<file path="config.mk">
export PLATFORM = asap7
export DESIGN_NAME = writeback_pipe
export DESIGN_NICKNAME = d
export VERILOG_FILES = /design/src/rtl/writeback_pipe.sv
export SDC_FILE = /design/constraint.sdc
export NUM_CORES = 2
export LEC_CHECK = 0
export BUFFER_PORTS_ARGS = -buffer_cell BUFx2_ASAP7_75t_R
export CORE_ASPECT_RATIO = 0.5
export CORE_UTILIZATION = 32
export CORNER = BC
export CTS_BUF_LIST = BUFx2_ASAP7_75t_R
export DETAILED_ROUTE_END_ITERATION = 7
export SYNTH_ARGS = -nofsm -noshare
export SYNTH_HDL_FRONTEND = slang
export SYNTH_SLANG_ARGS = --single-unit
</file>
<file path="constraint.sdc">
# times in ps, capacitances in fF
create_clock -name clk_i -period 320 [get_ports clk_i]
set_input_delay 0 -clock clk_i [delete_from_list [all_inputs] [get_ports clk_i]]
set_output_delay 0 -clock clk_i [all_outputs]
set_load 2 [all_outputs]
</file>
<file path="src/rtl/writeback_pipe.sv">
// Y86-64 write-back stage: W pipeline register, 15-entry architectural register file with
// two combinational read ports, halt-status latch and retired-instruction counter.
module writeback_pipe #(
  parameter int DATA_W = 64,
  parameter int NREG   = 15,
  parameter int CNT_W  = 32
) (
  input  logic              clk_i,
  input  logic              rst_i,
  input  logic              W_stall_i,
  input  logic              W_bubble_i,
  input  logic [2:0]        m_stat_i,
  input  logic [3:0]        M_icode_i,
  input  logic [3:0]        M_dstE_i,
  input  logic [3:0]        M_dstM_i,
  input  logic [DATA_W-1:0] M_valE_i,
  input  logic [DATA_W-1:0] m_valM_i,
  input  logic [3:0]        rd_srcA_i,
  input  logic [3:0]        rd_srcB_i,
  output logic [DATA_W-1:0] rd_valA_o,
  output logic [DATA_W-1:0] rd_valB_o,
  output logic [2:0]        W_stat_o,
  output logic [3:0]        W_icode_o,
  output logic [3:0]        W_dstE_o,
  output logic [DATA_W-1:0] W_valE_o,
  output logic [3:0]        W_dstM_o,
  output logic [DATA_W-1:0] W_valM_o,
  output logic [2:0]        stat_o,
  output logic              halted_o,
  output logic [CNT_W-1:0]  retired_o
);

  localparam logic [2:0] STAT_AOK = 3'd1;
  localparam logic [3:0] INOP     = 4'h1;
  localparam logic [3:0] RNONE    = 4'hF;

  typedef enum logic [0:0] {
    RUN  = 1'b0,
    HALT = 1'b1
  } state_t;

  state_t state;
  state_t state_next;

  logic [2:0]        w_stat;
  logic [3:0]        w_icode;
  logic [3:0]        w_dste;
  logic [3:0]        w_dstm;
  logic [DATA_W-1:0] w_vale;
  logic [DATA_W-1:0] w_valm;
  logic [2:0]        halt_stat;
  logic [CNT_W-1:0]  retired;
  logic [DATA_W-1:0] regs [NREG];

  logic running;
  logic w_ok;
  logic write_en;
  logic retire;

  assign running  = (state == RUN);
  assign w_ok     = (w_stat == STAT_AOK);
  assign write_en = running && w_ok;
  // A stalled W still holds the same instruction next cycle, so it retires only once.
  assign retire   = write_en && (w_icode != INOP) && !W_stall_i;

  // Next-state logic: a non-AOK status reaching write-back stops the machine for good.
  always_comb begin
    state_next = state;
    case (state)
      RUN: begin
        if (!w_ok) begin
          state_next = HALT;
        end else begin
          state_next = RUN;
        end
      end
      HALT:    state_next = HALT;
      default: state_next = RUN;
    endcase
  end

  // State register.
  always_ff @(posedge clk_i) begin
    if (rst_i) begin
      state <= RUN;
    end else begin
      state <= state_next;
    end
  end

  // W pipeline register: stall beats bubble; frozen entirely once halted.
  always_ff @(posedge clk_i) begin
    if (rst_i || (running && !W_stall_i && W_bubble_i)) begin
      w_stat  <= STAT_AOK;
      w_icode <= INOP;
      w_dste  <= RNONE;
      w_dstm  <= RNONE;
      w_vale  <= {DATA_W{1'b0}};
      w_valm  <= {DATA_W{1'b0}};
    end else if (running && !W_stall_i) begin
      w_stat  <= m_stat_i;
      w_icode <= M_icode_i;
      w_dste  <= M_dstE_i;
      w_dstm  <= M_dstM_i;
      w_vale  <= M_valE_i;
      w_valm  <= m_valM_i;
    end
  end

  // Register file: the valM write is issued last so it wins when both ports name one register.
  always_ff @(posedge clk_i) begin
    if (rst_i) begin
      for (int i = 0; i < NREG; i++) begin
        regs[i] <= DATA_W'(i);
      end
    end else if (write_en) begin
      if (w_dste != RNONE) begin
        regs[w_dste] <= w_vale;
      end
      if (w_dstm != RNONE) begin
        regs[w_dstm] <= w_valm;
      end
    end
  end

  // Halt status latch and retired-instruction counter.
  always_ff @(posedge clk_i) begin
    if (rst_i) begin
      halt_stat <= STAT_AOK;
      retired   <= {CNT_W{1'b0}};
    end else begin
      if (running && !w_ok) begin
        halt_stat <= w_stat;
      end
      if (retire) begin
        retired <= retired + {{(CNT_W-1){1'b0}}, 1'b1};
      end
    end
  end

  // No write bypass: decode forwards from the W outputs itself.
  assign rd_valA_o = (rd_srcA_i == RNONE) ? {DATA_W{1'b0}} : regs[rd_srcA_i];
  assign rd_valB_o = (rd_srcB_i == RNONE) ? {DATA_W{1'b0}} : regs[rd_srcB_i];

  assign W_stat_o  = w_stat;
  assign W_icode_o = w_icode;
  assign W_dstE_o  = w_dste;
  assign W_valE_o  = w_vale;
  assign W_dstM_o  = w_dstm;
  assign W_valM_o  = w_valm;
  assign stat_o    = running ? w_stat : halt_stat;
  assign halted_o  = (state == HALT);
  assign retired_o = retired;

endmodule

</file>
# After elaboration in Yosys (flattened, before gate mapping)
# Memories as Yosys holds them, arrays and structs flattened.
# Index checks and enable logic that the tools add are counted.
# totals
reg_bits	179
mem_bits_rw	960
inputBits	155
out_inout_bits	307
mem_count	1
# memory_table
memory	words	word_bits	rd	rd_ports_with_merged_regs	write_ports	line	source
regs	15	64	2	0	15	53	logic [DATA_W-1:0] regs [NREG];
# op_classes
add_sub_neg	1
eq_ne	6
n_mux	21
bitwise	1
reduce_logical	11
# ops
cell	count
two-way mux 64 bit	4
OR reduction 64 bit	2
adder 32 x 1 -> 32 bit (second input constant)	1
two-way mux 1 bit	13
equality test 4 bit (second input constant)	2
two-way mux 4 bit	2
inequality test 4 bit (second input constant)	2
logical AND 1 bit	6
inequality test 4 x 1 -> 1 bit (second input constant)	1
equality test 3 x 1 -> 1 bit (second input constant)	1
two-way mux 3 bit	1
logical NOT 1 bit	2
case mux 1 bit (2 select lines)	1
logical OR 1 bit	1
NOT 1 bit	1

# Depth between registers and ports, before layout
# logic_depth
ltp_word	7
depth_mapped	9
ltp_nobuf	5

# Worst setup path before layout
# No wires, ideal clock.
# synth_timing
path_type	flip-flop to flip-flop
from	reg w_stat[1], in the netlist W_stat_o[1]
to	mem regs[11][55]
setup_ps	14.7
arrival_time_ps	225.0
t_required_ps	305.3
setup_slack_ps	80.3
path_stages_with_launch	8
cell_sequence	DFFHQNx1 > NAND2x2 > OR4x2 > BUFx6f > OR5x2 > BUFx3 > OA211x2 > AOI21x1
# synth_lines
item	line	source
from (decl)	45	logic [2:0] w_stat;
from (signal assigned)	101	w_stat <= m_stat_i;
to (decl)	53	

# Worst setup path after layout
# layout_timing
from	in rd_srcB_i[1]
to	out rd_valB_o[38]
# layout_between
elab_chain_cells	2
# layout_rtl
item	line	source
from (decl)	19	input logic [3:0] rd_srcB_i,
memory (15 x 64 bit) or equality test 4 bit (tied branches)	--	
two-way mux 64 bit *	143	assign rd_valB_o = (rd_srcB_i == RNONE) ? {DATA_W{1'b0}} : regs[rd_srcB_i];
to (decl)	21	output logic [DATA_W-1:0] rd_valB_o,
# Every way passes the cells marked *; elsewhere a longest branch is shown, timed or not.

==> flow_metrics.env <==
export IMPL_status="completed"
export IMPL_grt_pass1_vias=96210
export IMPL_drtIter0Drc=3426
export IMPL_hold_viol_final=0
export IMPL_drtAntennaViolNets=0
export IMPL_synth_cell_types=40
export IMPL_num_vias=114200
export IMPL_htreeDepth=4
export IMPL_power_w=0.01295
export IMPL_period_minus_slack_ps=318.4
export IMPL_cp_arrival_ps=318
export IMPL_multi_input_area_um2=656.7
export IMPL_maxSlewViolCount=0
export IMPL_coreArea_um2=3467
export IMPL_grt_pass1_wl_mm=66.46
export IMPL_setup_viol=0
export IMPL_powerDensity_nw_per_um2=10290
export IMPL_num_io_pins=462
export IMPL_fin_area_um2=1258
export IMPL_syn2layout_area_growth_pct=13.02
export IMPL_place_area_um2=1132
export IMPL_period_share_pct=99.51
export IMPL_first_pass_iters=6
export IMPL_rows=154
export IMPL_yosysTopAreaCellShare_pct=29.84
export IMPL_ir_worst_vdd_uv=3124
export IMPL_grt_total_usage_pct=15.06
export IMPL_wire_per_inst_um=4.312
export IMPL_nets=10960
export IMPL_cts_made_buffers=205
export IMPL_yosys_area_top_type="DFFHQNx1"
export IMPL_rsz0062_at_grt="yes"
export IMPL_power_leakage_nw=865.7
export IMPL_root_buffer="BUFx2"
export IMPL_clock_latency_ps=127
export IMPL_fin_ws_ps=1.569
export IMPL_routabilityCongestion=0.6272
export IMPL_gr_total_overflow=0
export IMPL_endpoint_kind="output pin"
export IMPL_clockBufferDepth=4
export IMPL_cp_start_kind="input port"
export IMPL_fin_cells=11470
export IMPL_totalWireLength_mm=49.47
export IMPL_io_buffers=461
export IMPL_fillerInstances=16090
export IMPL_worst_slew_pin_transition_ps=307.6
export IMPL_antennaDiodeCount=0
export IMPL_timing_fmax_mhz=3140
export IMPL_die_height_um=43.70
export IMPL_cp_max_fo=38
export IMPL_initial_utilization_pct=32.11
export IMPL_seq_area_frac_synth_pct=29.84
export IMPL_place_ws_ps=19.49
export IMPL_critPathKind="input port to output pin"
export IMPL_slew_headroom_pct=3.873
export IMPL_grt_max_degree=99
export IMPL_syn_avg_cell_area_um2=0.1179
export IMPL_critical_path_required_ps=320
export IMPL_drc_errors=0
export IMPL_cts_tree="done"
export IMPL_min_path_type="input port to flip-flop"
export IMPL_fin_skew_ps=14.00
export IMPL_clock_sinks=1139
export IMPL_ys_warn_count=2
export IMPL_dpl_hpwl_mm=30.77
export IMPL_die_area_um2=3733
export IMPL_seqCellArea_um2=332.2
export IMPL_synth_cells=9443
export IMPL_synth_seq_cells=1139
export IMPL_netlist_area_um2=1113
export IMPL_vias_per_cell=9.955
export IMPL_chipWidth_um=85.41
export IMPL_dp_cells=9749
export IMPL_clk_pin_slew_ps=19
export IMPL_synth_area_leaders="DFFHQNx1, OA211x2, AOI21x1"
export IMPL_drive_gt1_share_pct=46.43
export IMPL_synth_fp_nets=9598
export IMPL_cap_violations=0
-- sequential cells by signal (all words and copies together), names as in the netlist --
| name | count |
|---|---|
| regs | 960 |
| W_icode_o | 4 |
| halted_o | 1 |
| W_dstE_o | 4 |
| W_valM_o | 64 |
| halt_stat | 3 |
| retired_o | 32 |
| W_stat_o | 3 |
| W_dstM_o | 4 |
| W_valE_o | 64 |
-- critical path: stages --
cell and delay (ps):
BUFx4 31, INVx3 27, AND2x2 42, BUFx6f 27, AO32x1 47, OA21x2 19, AO32x1 33, BUFx2 23
-- metrics by stage --
stage	util (%)	TNS (ps)	hold WS [ps]
after global placement	32.66	0	33.18
after floorplan	-	0	20.30
after CTS	36.27	0	0.07415
after global routing	36.29	-0.4791	0.9207
final	36.29	0	14.21
after detailed placement	32.66	0	33.55
-- power breakdown --
group          switching, W  leakage (nW)  internal (W)  total (W)
Combinational       0.00197           666       0.00151    0.00349
Sequential         0.000351           186       0.00560    0.00595
Clock               0.00222          14.3       0.00129    0.00351
-- layout by cell type, fill, tap and decap left out, types with 6 or more instances in the layout --
| master | netlist | layout |
|---|---|---|
| OR4x1 | 453 | 451 |
| BUFx2 | 1156 | 2151 |
| AO31x2 | 15 | 15 |
| AND2x2 | 173 | 172 |
| XNOR2x2 | 6 | 6 |
| AO21x1 | 243 | 237 |
| OA21x2 | 294 | 294 |
| OR2x2 | 152 | 152 |
| BUFx6f | 1 | 175 |
| NOR2x1 | 13 | 13 |
| INVx1 | 764 | 754 |
| OA211x2 | 1632 | 1632 |
| OAI21x1 | 24 | 24 |
| INVx2 | 5 | 30 |
| AND3x1 | 250 | 244 |
| INVx3 | 0 | 6 |
| AO21x2 | 0 | 6 |
| NAND2x2 | 1 | 9 |
| AO32x1 | 127 | 127 |
| AO221x1 | 85 | 85 |
| AND3x2 | 0 | 6 |
| BUFx3 | 83 | 370 |
| OAI22x1 | 150 | 150 |
| NAND2x1 | 940 | 932 |
| OR3x1 | 876 | 871 |
| AND4x1 | 45 | 38 |
| AND4x2 | 0 | 7 |
| OR5x1 | 19 | 15 |
| AOI21x1 | 768 | 768 |
| DFFHQNx1 | 1139 | 1135 |
-- per-layer routing --
| layer | wire length (µm) | up-vias | global-route usage [%] | share of wire, % |
|---|---|---|---|---|
| M1 | - | 36960 | - | - |
| M2 | 14990 | 61770 | 32.06 | 30 |
| M3 | 22800 | 13250 | 29.86 | 46 |
| M4 | 8736 | 2113 | 6.643 | 18 |
| M5 | 2769 | 77 | 4.945 | 5.6 |
| M6 | 119 | 18 | 0.2027 | 0.24 |
| M7 | 57 | - | 0.1496 | 0.12 |
-- cell type report --
class / instances / area share [%]
multi-input combinational: 6292 / 52.20
tap: 542 / 1.256
sequential: 1139 / 26.41
clock inverter: 22 / 0.1032
inverter: 769 / 2.704
clock buffer: 313 / 1.814
timing repair buffer: 2394 / 15.51
-- cells in the mapped netlist --
library cell	n
OR4x1	453
AND2x2	173
AOI221x1	2
OA31x2	3
NAND2x1	940
BUFx2	1156
NOR3x1	1
OR5x2	1
AO31x2	15
NOR2x1	13
OR2x2	152
INVx1	764
OAI22x1	150
OA22x2	1
AOI21x1	768
AOI22x1	1
NAND2x2	1
OAI21x1	24
AND5x2	2
OA21x2	294
BUFx3	83
AO221x1	85
BUFx6f	1
AND3x1	250
OR5x1	19
INVx2	5
AO32x1	127
OA211x2	1632
AND4x1	45
OR4x2	3
AO21x1	243
AO22x1	5
DFFHQNx1	1139
OA33x2	2
BUFx4f	2
OR3x1	876
NAND3x1	1
AND5x1	4
BUFx5	1
XNOR2x2	6
-- cells by family after synthesis --
family                    count (synthesis)  share of synthesized area [%]
AOI/OAI and AO/OA                      3352                          34.94
and+or+nand+nor                        2934                          23.84
buffers and inverters                  2012                          11.30
DFF                                    1139                          29.84
xor gates and xnor gates                  6                        0.08645
-- worst paths after layout --
path | cells past startpoint | slack, ps | from | end
worst max-delay path | 8 | 2 | rd_srcB_i[1] | rd_valB_o[38]
worst min register to register | 1 | 40 | regs[13][17] | regs[13][17]
worst max register to register | 6 | 3 | W_stat_o[1] | regs[11][39]
worst min-delay path | 11 | 14 | m_valM_i[63] | W_valM_o[63]
-- repair_timing --
action / CTS / global route
setup buffers: 0 / 2
gates resized for setup: 0 / 9
endpoints found under the setup margin: 0 / 29
endpoints found under the hold margin: 636 / 0
hold buffers: 1384 / 0
(Power assumes the default switching activity.)
